## config.mk

```make
export PLATFORM = asap7
export DESIGN_NAME = multicycle_ctrl_fsm_flat
export DESIGN_NICKNAME = d
export VERILOG_FILES = /design/src/rtl/riscv_ctrl_pkg.sv /design/src/rtl/multicycle_ctrl_fsm_if.sv /design/src/rtl/multicycle_ctrl_fsm_retire_counter.sv /design/src/rtl/multicycle_ctrl_fsm.sv /design/src/flat_wrapper.sv
export SDC_FILE = /design/constraint.sdc
export NUM_CORES = 1
export LEC_CHECK = 0
export BUFFER_PORTS_ARGS = -buffer_cell BUFx2_ASAP7_75t_R
export CAP_MARGIN = 20
export CORE_MARGIN = 1.5
export CORE_UTILIZATION = 51
export CORNER = WC
export DETAILED_ROUTE_END_ITERATION = 8
export PLACE_DENSITY = 0.87
export SYNTH_ARGS = -nofsm -noshare
export SYNTH_HDL_FRONTEND = slang
export SYNTH_HIERARCHICAL = 1
export SYNTH_MINIMUM_KEEP_SIZE = 0
export SYNTH_SLANG_ARGS = --single-unit
```

## constraint.sdc

```tcl
# times in ps, capacitances in fF
create_clock -name clk -period 640 [get_ports clk]
set_clock_uncertainty 20 [all_clocks]
set_input_delay 0 -clock clk [delete_from_list [all_inputs] [get_ports clk]]
set_output_delay 0 -clock clk [all_outputs]
set_load 2 [all_outputs]
```

## src/rtl/riscv_ctrl_pkg.sv

```systemverilog
// Shared encodings for the RV32I multi-cycle control path: FSM state codes,
// opcode constants, datapath mux-select encodings and small decode helpers.
package riscv_ctrl_pkg;

    // ------------------------------------------------------------------
    // FSM state encoding (17 states, 5 bits)
    // ------------------------------------------------------------------
    typedef logic [4:0] state_t;

    localparam state_t S_FETCH    = 5'd0;
    localparam state_t S_DECODE   = 5'd1;
    localparam state_t S_MEMADR   = 5'd2;
    localparam state_t S_MEMREAD  = 5'd3;
    localparam state_t S_MEMWB    = 5'd4;
    localparam state_t S_MEMWRITE = 5'd5;
    localparam state_t S_EXECR    = 5'd6;
    localparam state_t S_EXECI    = 5'd7;
    localparam state_t S_ALUWB    = 5'd8;
    localparam state_t S_BRANCH   = 5'd9;
    localparam state_t S_JAL      = 5'd10;
    localparam state_t S_JALR     = 5'd11;
    localparam state_t S_LINK     = 5'd12;
    localparam state_t S_LUI      = 5'd13;
    localparam state_t S_AUIPC    = 5'd14;
    localparam state_t S_TRAP     = 5'd15;
    localparam state_t S_HALT     = 5'd16;

    // ------------------------------------------------------------------
    // Opcodes (instr[6:0])
    // ------------------------------------------------------------------
    typedef logic [6:0] opcode_t;

    localparam opcode_t OP_LOAD   = 7'b0000011;
    localparam opcode_t OP_STORE  = 7'b0100011;
    localparam opcode_t OP_RTYPE  = 7'b0110011;
    localparam opcode_t OP_ITYPE  = 7'b0010011;
    localparam opcode_t OP_BRANCH = 7'b1100011;
    localparam opcode_t OP_JAL    = 7'b1101111;
    localparam opcode_t OP_JALR   = 7'b1100111;
    localparam opcode_t OP_LUI    = 7'b0110111;
    localparam opcode_t OP_AUIPC  = 7'b0010111;
    localparam opcode_t OP_SYSTEM = 7'b1110011;

    // ------------------------------------------------------------------
    // Datapath select encodings
    // ------------------------------------------------------------------
    typedef logic [1:0] result_src_t;
    localparam result_src_t RES_ALUOUT    = 2'b00;
    localparam result_src_t RES_DATA      = 2'b01;
    localparam result_src_t RES_ALURESULT = 2'b10;

    typedef logic [1:0] alu_src_a_t;
    localparam alu_src_a_t SRCA_PC    = 2'b00;
    localparam alu_src_a_t SRCA_OLDPC = 2'b01;
    localparam alu_src_a_t SRCA_RS1   = 2'b10;
    localparam alu_src_a_t SRCA_ZERO  = 2'b11;

    typedef logic [1:0] alu_src_b_t;
    localparam alu_src_b_t SRCB_RS2  = 2'b00;
    localparam alu_src_b_t SRCB_IMM  = 2'b01;
    localparam alu_src_b_t SRCB_FOUR = 2'b10;

    typedef logic [1:0] alu_op_t;
    localparam alu_op_t ALUOP_ADD    = 2'b00;
    localparam alu_op_t ALUOP_BRANCH = 2'b01;
    localparam alu_op_t ALUOP_FUNCT  = 2'b10;

    typedef logic [2:0] imm_src_t;
    localparam imm_src_t IMM_I = 3'b000;
    localparam imm_src_t IMM_S = 3'b001;
    localparam imm_src_t IMM_B = 3'b010;
    localparam imm_src_t IMM_J = 3'b011;
    localparam imm_src_t IMM_U = 3'b100;

    // Complete control word produced by the output decode each cycle
    typedef struct packed {
        logic        mem_req;
        logic        mem_write;
        logic        reg_write;
        logic        ir_write;
        logic        adr_src;
        logic        pc_update;
        logic        branch;
        result_src_t result_src;
        alu_src_a_t  alu_src_a;
        alu_src_b_t  alu_src_b;
        alu_op_t     alu_op;
        imm_src_t    imm_src;
        logic        trap;
        logic        halted;
        logic        instr_retired;
    } ctrl_t;

    // True for every opcode the core executes; SYSTEM is deliberately absent
    function automatic logic is_known_op(input opcode_t op);
        case (op)
            OP_LOAD, OP_STORE, OP_RTYPE, OP_ITYPE, OP_BRANCH,
            OP_JAL, OP_JALR, OP_LUI, OP_AUIPC: return 1'b1;
            default:                           return 1'b0;
        endcase
    endfunction

    // State following DECODE for a given opcode
    function automatic state_t decode_next(input opcode_t op, input logic trap_en);
        case (op)
            OP_LOAD, OP_STORE: return S_MEMADR;
            OP_RTYPE:          return S_EXECR;
            OP_ITYPE:          return S_EXECI;
            OP_BRANCH:         return S_BRANCH;
            OP_JAL:            return S_JAL;
            OP_JALR:           return S_JALR;
            OP_LUI:            return S_LUI;
            OP_AUIPC:          return S_AUIPC;
            default:           return trap_en ? S_TRAP : S_FETCH;
        endcase
    endfunction

    // Immediate format selected while in DECODE
    function automatic imm_src_t decode_imm_src(input opcode_t op);
        case (op)
            OP_BRANCH:       return IMM_B;
            OP_JAL:          return IMM_J;
            OP_LUI, OP_AUIPC: return IMM_U;
            default:         return IMM_I;
        endcase
    endfunction

endpackage

```

## src/rtl/multicycle_ctrl_fsm_if.sv

```systemverilog
// Control bundle between the main FSM (master) and the datapath/memory (slave).
interface multicycle_ctrl_fsm_if #(
    parameter int CNT_W = 32
);
    logic [6:0]       op;
    logic             mem_ready;
    logic             mem_req;
    logic             MemWrite;
    logic             RegWrite;
    logic             IRWrite;
    logic             AdrSrc;
    logic             PCUpdate;
    logic             Branch;
    logic [1:0]       ResultSrc;
    logic [1:0]       ALUSrcA;
    logic [1:0]       ALUSrcB;
    logic [1:0]       ALUOp;
    logic [2:0]       ImmSrc;
    logic             trap;
    logic             halted;
    logic             instr_retired;
    logic [CNT_W-1:0] retired_cnt;

    modport master (
        input  op, mem_ready,
        output mem_req, MemWrite, RegWrite, IRWrite, AdrSrc, PCUpdate, Branch,
               ResultSrc, ALUSrcA, ALUSrcB, ALUOp, ImmSrc,
               trap, halted, instr_retired, retired_cnt
    );

    modport slave (
        output op, mem_ready,
        input  mem_req, MemWrite, RegWrite, IRWrite, AdrSrc, PCUpdate, Branch,
               ResultSrc, ALUSrcA, ALUSrcB, ALUOp, ImmSrc,
               trap, halted, instr_retired, retired_cnt
    );

endinterface

```

## src/rtl/multicycle_ctrl_fsm_retire_counter.sv

```systemverilog
// Free-running retired-instruction counter; wraps modulo 2^CNT_W.
module retire_counter #(
    parameter int CNT_W = 32
) (
    input  logic             clk,
    input  logic             reset,
    input  logic             inc,
    output logic [CNT_W-1:0] count
);

    logic [CNT_W-1:0] r_count;

    // Count one per retire pulse; synchronous clear
    // NOTE: sequential state uses <= so every flop samples pre-edge values.
    always_ff @(posedge clk) begin
        if (reset) begin
            r_count <= '0;
        end else if (inc) begin
            r_count <= r_count + CNT_W'(1);
        end
    end

    assign count = r_count;

endmodule

```

## src/rtl/multicycle_ctrl_fsm.sv

```systemverilog
// Main control FSM of the RV32I multi-cycle core: sequences fetch, decode,
// execute and writeback, stretches memory states on mem_ready, traps on
// illegal/SYSTEM opcodes and counts retired instructions.
module multicycle_ctrl_fsm
    import riscv_ctrl_pkg::*;
#(
    parameter bit MEM_WAIT_EN = 1'b1,
    parameter bit TRAP_EN     = 1'b1,
    parameter int CNT_W       = 32
) (
    input  logic                  clk,
    input  logic                  reset,
    multicycle_ctrl_fsm_if.master bus
);

    state_t           r_state;
    state_t           w_next;
    ctrl_t            w_ctrl;
    logic             w_ready;
    logic [CNT_W-1:0] w_count;

    // With wait states disabled the memory is assumed to finish every access at once
    assign w_ready = MEM_WAIT_EN ? bus.mem_ready : 1'b1;

    // State register with synchronous reset to FETCH
    always_ff @(posedge clk) begin
        if (reset) begin
            r_state <= S_FETCH;
        end else begin
            r_state <= w_next;
        end
    end

    // Next-state logic; op is only consulted in DECODE and MEMADR
    always_comb begin
        // NOTE: default assignment first so no path through the case infers a latch.
        w_next = r_state;
        case (r_state)
            S_FETCH:    if (w_ready) w_next = S_DECODE;
            S_DECODE:   w_next = decode_next(bus.op, TRAP_EN);
            S_MEMADR:   w_next = bus.op[5] ? S_MEMWRITE : S_MEMREAD;
            S_MEMREAD:  if (w_ready) w_next = S_MEMWB;
            S_MEMWB:    w_next = S_FETCH;
            S_MEMWRITE: if (w_ready) w_next = S_FETCH;
            S_EXECR:    w_next = S_ALUWB;
            S_EXECI:    w_next = S_ALUWB;
            S_ALUWB:    w_next = S_FETCH;
            S_BRANCH:   w_next = S_FETCH;
            S_JAL:      w_next = S_ALUWB;
            S_JALR:     w_next = S_LINK;
            S_LINK:     w_next = S_ALUWB;
            S_LUI:      w_next = S_ALUWB;
            S_AUIPC:    w_next = S_ALUWB;
            S_TRAP:     w_next = S_HALT;
            S_HALT:     w_next = S_HALT;
            default:    w_next = S_FETCH;
        endcase
    end

    // Output decode: Moore per state, with mem_ready gating the FETCH and MEMWRITE commits
    always_comb begin
        w_ctrl = '0;
        case (r_state)
            S_FETCH: begin
                w_ctrl.mem_req    = 1'b1;
                w_ctrl.alu_src_a  = SRCA_PC;
                w_ctrl.alu_src_b  = SRCB_FOUR;
                w_ctrl.result_src = RES_ALURESULT;
                w_ctrl.ir_write   = w_ready;
                w_ctrl.pc_update  = w_ready;
            end
            S_DECODE: begin
                w_ctrl.alu_src_a     = SRCA_OLDPC;
                w_ctrl.alu_src_b     = SRCB_IMM;
                w_ctrl.imm_src       = decode_imm_src(bus.op);
                // Unknown opcodes retire here as a NOP when trapping is disabled
                w_ctrl.instr_retired = (TRAP_EN == 1'b0) && !is_known_op(bus.op);
            end
            S_MEMADR: begin
                w_ctrl.alu_src_a = SRCA_RS1;
                w_ctrl.alu_src_b = SRCB_IMM;
                w_ctrl.imm_src   = bus.op[5] ? IMM_S : IMM_I;
            end
            S_MEMREAD: begin
                w_ctrl.mem_req = 1'b1;
                w_ctrl.adr_src = 1'b1;
            end
            S_MEMWB: begin
                w_ctrl.result_src    = RES_DATA;
                w_ctrl.reg_write     = 1'b1;
                w_ctrl.instr_retired = 1'b1;
            end
            S_MEMWRITE: begin
                // MemWrite is held through the wait; memory commits on the ready cycle
                w_ctrl.mem_req       = 1'b1;
                w_ctrl.adr_src       = 1'b1;
                w_ctrl.mem_write     = 1'b1;
                w_ctrl.imm_src       = IMM_S;
                w_ctrl.instr_retired = w_ready;
            end
            S_EXECR: begin
                w_ctrl.alu_src_a = SRCA_RS1;
                w_ctrl.alu_src_b = SRCB_RS2;
                w_ctrl.alu_op    = ALUOP_FUNCT;
            end
            S_EXECI: begin
                w_ctrl.alu_src_a = SRCA_RS1;
                w_ctrl.alu_src_b = SRCB_IMM;
                w_ctrl.alu_op    = ALUOP_FUNCT;
            end
            S_ALUWB: begin
                w_ctrl.result_src    = RES_ALUOUT;
                w_ctrl.reg_write     = 1'b1;
                w_ctrl.instr_retired = 1'b1;
            end
            S_BRANCH: begin
                w_ctrl.alu_src_a     = SRCA_RS1;
                w_ctrl.alu_src_b     = SRCB_RS2;
                w_ctrl.alu_op        = ALUOP_BRANCH;
                w_ctrl.branch        = 1'b1;
                w_ctrl.imm_src       = IMM_B;
                w_ctrl.instr_retired = 1'b1;
            end
            S_JAL: begin
                w_ctrl.alu_src_a  = SRCA_OLDPC;
                w_ctrl.alu_src_b  = SRCB_FOUR;
                w_ctrl.result_src = RES_ALUOUT;
                w_ctrl.pc_update  = 1'b1;
                w_ctrl.imm_src    = IMM_J;
            end
            S_JALR: begin
                // PC <= rs1 + imm straight from the ALU result
                w_ctrl.alu_src_a  = SRCA_RS1;
                w_ctrl.alu_src_b  = SRCB_IMM;
                w_ctrl.imm_src    = IMM_I;
                w_ctrl.result_src = RES_ALURESULT;
                w_ctrl.pc_update  = 1'b1;
            end
            S_LINK: begin
                // Link value OldPC + 4, written back in ALUWB
                w_ctrl.alu_src_a = SRCA_OLDPC;
                w_ctrl.alu_src_b = SRCB_FOUR;
            end
            S_LUI: begin
                w_ctrl.alu_src_a = SRCA_ZERO;
                w_ctrl.alu_src_b = SRCB_IMM;
                w_ctrl.imm_src   = IMM_U;
            end
            S_AUIPC: begin
                w_ctrl.alu_src_a = SRCA_OLDPC;
                w_ctrl.alu_src_b = SRCB_IMM;
                w_ctrl.imm_src   = IMM_U;
            end
            S_TRAP: begin
                w_ctrl.trap = 1'b1;
            end
            S_HALT: begin
                w_ctrl.halted = 1'b1;
            end
            default: begin
                w_ctrl = '0;
            end
        endcase
        // Reset aborts whatever is in flight: nothing is enabled and nothing retires
        if (reset) begin
            w_ctrl = '0;
        end
    end

    retire_counter #(
        .CNT_W (CNT_W)
    ) u_retire_counter (
        .clk   (clk),
        .reset (reset),
        .inc   (w_ctrl.instr_retired),
        .count (w_count)
    );

    assign bus.mem_req       = w_ctrl.mem_req;
    assign bus.MemWrite      = w_ctrl.mem_write;
    assign bus.RegWrite      = w_ctrl.reg_write;
    assign bus.IRWrite       = w_ctrl.ir_write;
    assign bus.AdrSrc        = w_ctrl.adr_src;
    assign bus.PCUpdate      = w_ctrl.pc_update;
    assign bus.Branch        = w_ctrl.branch;
    assign bus.ResultSrc     = w_ctrl.result_src;
    assign bus.ALUSrcA       = w_ctrl.alu_src_a;
    assign bus.ALUSrcB       = w_ctrl.alu_src_b;
    assign bus.ALUOp         = w_ctrl.alu_op;
    assign bus.ImmSrc        = w_ctrl.imm_src;
    assign bus.trap          = w_ctrl.trap;
    assign bus.halted        = w_ctrl.halted;
    assign bus.instr_retired = w_ctrl.instr_retired;
    assign bus.retired_cnt   = reset ? '0 : w_count;

endmodule

```

## src/flat_wrapper.sv

```systemverilog
// flat-port wrapper written by rule: the top's interface ports become plain ports
module multicycle_ctrl_fsm_flat import riscv_ctrl_pkg::*;
#(
    parameter bit MEM_WAIT_EN = 1'b1,
    parameter bit TRAP_EN     = 1'b1,
    parameter int CNT_W       = 32
)
  (clk, reset, bus_op, bus_mem_ready, bus_mem_req, bus_MemWrite, bus_RegWrite, bus_IRWrite, bus_AdrSrc, bus_PCUpdate, bus_Branch, bus_ResultSrc, bus_ALUSrcA, bus_ALUSrcB, bus_ALUOp, bus_ImmSrc, bus_trap, bus_halted, bus_instr_retired, bus_retired_cnt);
  multicycle_ctrl_fsm_if #(.CNT_W(CNT_W)) bus_i ();
  input  logic clk;
  input  logic reset;
  input wire logic [$bits(bus_i.op)-1:0] bus_op;
  input wire logic [$bits(bus_i.mem_ready)-1:0] bus_mem_ready;
  output wire logic [$bits(bus_i.mem_req)-1:0] bus_mem_req;
  output wire logic [$bits(bus_i.MemWrite)-1:0] bus_MemWrite;
  output wire logic [$bits(bus_i.RegWrite)-1:0] bus_RegWrite;
  output wire logic [$bits(bus_i.IRWrite)-1:0] bus_IRWrite;
  output wire logic [$bits(bus_i.AdrSrc)-1:0] bus_AdrSrc;
  output wire logic [$bits(bus_i.PCUpdate)-1:0] bus_PCUpdate;
  output wire logic [$bits(bus_i.Branch)-1:0] bus_Branch;
  output wire logic [$bits(bus_i.ResultSrc)-1:0] bus_ResultSrc;
  output wire logic [$bits(bus_i.ALUSrcA)-1:0] bus_ALUSrcA;
  output wire logic [$bits(bus_i.ALUSrcB)-1:0] bus_ALUSrcB;
  output wire logic [$bits(bus_i.ALUOp)-1:0] bus_ALUOp;
  output wire logic [$bits(bus_i.ImmSrc)-1:0] bus_ImmSrc;
  output wire logic [$bits(bus_i.trap)-1:0] bus_trap;
  output wire logic [$bits(bus_i.halted)-1:0] bus_halted;
  output wire logic [$bits(bus_i.instr_retired)-1:0] bus_instr_retired;
  output wire logic [$bits(bus_i.retired_cnt)-1:0] bus_retired_cnt;
  assign bus_i.op = bus_op;
  assign bus_i.mem_ready = bus_mem_ready;
  assign bus_mem_req = bus_i.mem_req;
  assign bus_MemWrite = bus_i.MemWrite;
  assign bus_RegWrite = bus_i.RegWrite;
  assign bus_IRWrite = bus_i.IRWrite;
  assign bus_AdrSrc = bus_i.AdrSrc;
  assign bus_PCUpdate = bus_i.PCUpdate;
  assign bus_Branch = bus_i.Branch;
  assign bus_ResultSrc = bus_i.ResultSrc;
  assign bus_ALUSrcA = bus_i.ALUSrcA;
  assign bus_ALUSrcB = bus_i.ALUSrcB;
  assign bus_ALUOp = bus_i.ALUOp;
  assign bus_ImmSrc = bus_i.ImmSrc;
  assign bus_trap = bus_i.trap;
  assign bus_halted = bus_i.halted;
  assign bus_instr_retired = bus_i.instr_retired;
  assign bus_retired_cnt = bus_i.retired_cnt;
  multicycle_ctrl_fsm #(.MEM_WAIT_EN(MEM_WAIT_EN), .TRAP_EN(TRAP_EN), .CNT_W(CNT_W)) u_core (.clk(clk), .reset(reset), .bus(bus_i));
endmodule
```

==> impl_metrics.toml <==
[status]
status = "finished clean"

[critical_path]
cp_slowest_cell = "OR4x2"
critPathBufInv = 2
path_cells = "INVx1 -> AND2x2 -> AO21x1 -> AND4x2 -> INVx1 -> OR4x2 -> OR4x2 -> XNOR2x2 -> AND2x2"
criticalPathCategory = "flop to flop"
critPathRequiredTime_ps = 676
slowest_delay_ps = 102
worst-path-max-fanout = 13
reg2reg_to = "u_core/u_retire_counter/count[17]"
r2r_cells = 9
r2r-start = "u_core/r_state[3]"
arrival_ps = 630
cp-start-kind = "flop"
crit_family = "simple AND/OR/NAND/NOR gates"
regToRegSetupSlack_ps = 46
cp-end-kind = "flop"

[yosys]
synth_cell_types = 34
synth_top_area_share_pct = 26.41
yosysSeqAreaShare_pct = 26.41
yosys-top-cells-count = "AND2x2 (60), INVx1 (43), DFFHQNx1 (37), OR3x1 (27), AND3x1 (21)"
synth-async-reset-ratio_pct = 0
yosysMostFrequentCell = "AND2x2"
synth_top_area_cell = "DFFHQNx1"
synthTopCellsByArea = "DFFHQNx1 (26%), AND2x2 (13%), OR3x1 (5.8%)"
synth_cells = 359
syn_nets = 369
syn_area_per_cell_um2 = 0.1138
ys_ff_latch = 37
synth-main-ff-cell = "DFFHQNx1"
yosysWarnings = 34
syn_area_um2 = 40.85

[drt]
drtAntennaViolNets = 0
route.m3.wl_um = 374
drtIter0Drc = 74
route.detailed.drc = 0
route.layer.m2.wl_um = 308
routed_wl_um = 816
wl_m4_um = 94
via_count = 3281
via_per_inst = 6.850
first_pass_iters = 4
wl_per_cell_um = 1.704

[min_path]
worstHoldEndpoint = "u_core/r_state[3]"
hold_path_depth = 5
hold_path_class = "primary input to flop"
min-delay-start = "bus_op[6]"

[layout]
fin_util_pct = 60.61
final_area_um2 = 46.66
area_growth_syn_to_layout_pct = 14.20
drive_above_1_share_pct = 47.71
diodes = 0
final_nets = 424
fill_cells = 420

[placed_design]
place_area_um2 = 45.45
port_buffers = 62
place_congestion = 0.5553
dpl.hpwl_um = 628.2

[cts]
clk_latency_ps = 78
clkTransAtPathRegs_ps = 50
htreeDepth = 2
cts_buffers = 5
cts_root_buffer = "BUFx2"
cts_resized = 0
cts_sinks = 37
cts_tree = "built"
cts_max_path_buffers = 2

[floorplan]
die_h_um = 11.95
dieArea_um2 = 142.8
die_x_um = 11.95
initial_core_util_pct = 53.07
ios = 63
coreArea_um2 = 76.98
rows = 32

[sta]
worst_slew_pin_slew_ps = 183.6
slew-limit-headroom_pct = 42.61
setup_viol = 0
rsz0062_at_grt = "false"
finalMaxSlewViolations = 0
period_needed_ps = 594.1
tns_ps = 0
clock.fmax_ghz = 1.683
min_period_over_period_pct = 92.83
finalHoldViolations = 0

[flow_run]
maxCapViolations = 0

[power]
powerDensity_mw_per_mm2 = 4190
ir_drop_mv = 1.677
p_leak_nw = 690.9

[grt]
grt-ovfl-total = 0
grt_pass1_vias = 2958
gr-usage-all-layers_pct = 6.834
grt_max_degree = 42
grt_pass1_wl_mm = 1.307
-- worst max path at each step --
stage | startpoint | to | slack (ps) | cells after the start
after floorplan | u_core/r_state[3] | u_core/u_retire_counter/count[20] | 4 | 11
after global placement | u_core/r_state[3] | u_core/u_retire_counter/count[17] | 70 | 9
after detailed placement | u_core/r_state[3] | u_core/u_retire_counter/count[26] | 58 | 9
after CTS | u_core/r_state[3] | u_core/u_retire_counter/count[17] | 50 | 9
after global routing | u_core/r_state[3] | u_core/u_retire_counter/count[17] | 32 | 9
final | u_core/r_state[3] | u_core/u_retire_counter/count[17] | 46 | 9
-- sequential cells by signal, indices dropped and copies added, names as in the netlist --
signal	cells
u_core/r_state	5
u_core/u_retire_counter/count	32
-- worst min-delay path, delay by kind of cell --
family | cells | cell delay (ps)
buffers and inverters | 2 | 40
AND/OR/NAND/NOR | 2 | 79
AO/OA/AOI/OAI | 1 | 17
-- routing by layer --
metal | up-vias | track usage [%] | share of wire (%)
M1 | 1321 | - | -
M2 | 1680 | 15.61 | 38
M3 | 237 | 13.37 | 46
M4 | 43 | 2.490 | 12
M5 | 0 | 1.798 | 4.7
M6 | 0 | 0 | 0
M7 | - | 0 | 0
-- area by class of cell --
class	count	area, um^2	share of cell area [%]
Multi-Input combinational cell	248	25.56	54.78
Clock buffer	8	0.8456	1.812
Inverter	47	2.129	4.563
Sequential cell	37	10.79	23.13
Timing Repair Buffer	75	5.468	11.72
Tap cell	64	1.866	4.000
-- placed cells by master (no fill, tap or decap), drive strengths merged, types with 3 or more instances in the layout --
cell,instances
AO21,13
AND4,11
AO32,3
AND2,61
OR4,25
INV,47
OA21,4
NAND2,12
DFFHQN,37
XNOR2,18
OA211,12
OAI21,13
OR3,27
OR2,8
BUF,83
NOR2,5
AND3,21
OR5,4
-- timing repair --
item,CTS,global route
hold buffers,5,0
endpoints found under the hold margin,13,0
setup buffers,0,0
-- where the power goes --
group	switching, mW	internal [mW]
clock	0.0170	0.0177
sequential	0.00223	0.0591
combinational	0.0535	0.0453
-- stage by stage --
stage          power [mW]  hold WS, ps  setup slack [ps]  instances
2_1_floorplan      0.1512        5.418             3.638        359
3_3_place_gp       0.1604        29.26             69.64        466
3_5_place_dp       0.1615        29.02             58.40        466
4_1_cts            0.1957        8.176             50.33        479
5_1_grt            0.2025        11.07             32.40        479
6_report           0.1955        11.34             45.91        479
-- cell families (layout without fill, tap and decap cells) --
family / Yosys count / count (layout) / share of synthesized area [%]
compound gates: 52 / 52 / 14.53
xor+xnor: 20 / 20 / 8.101
simple gates: 176 / 176 / 39.90
flops: 37 / 37 / 26.41
buf+inv: 74 / 130 / 11.06
Note: power is estimated with default switching activity, not from simulation.
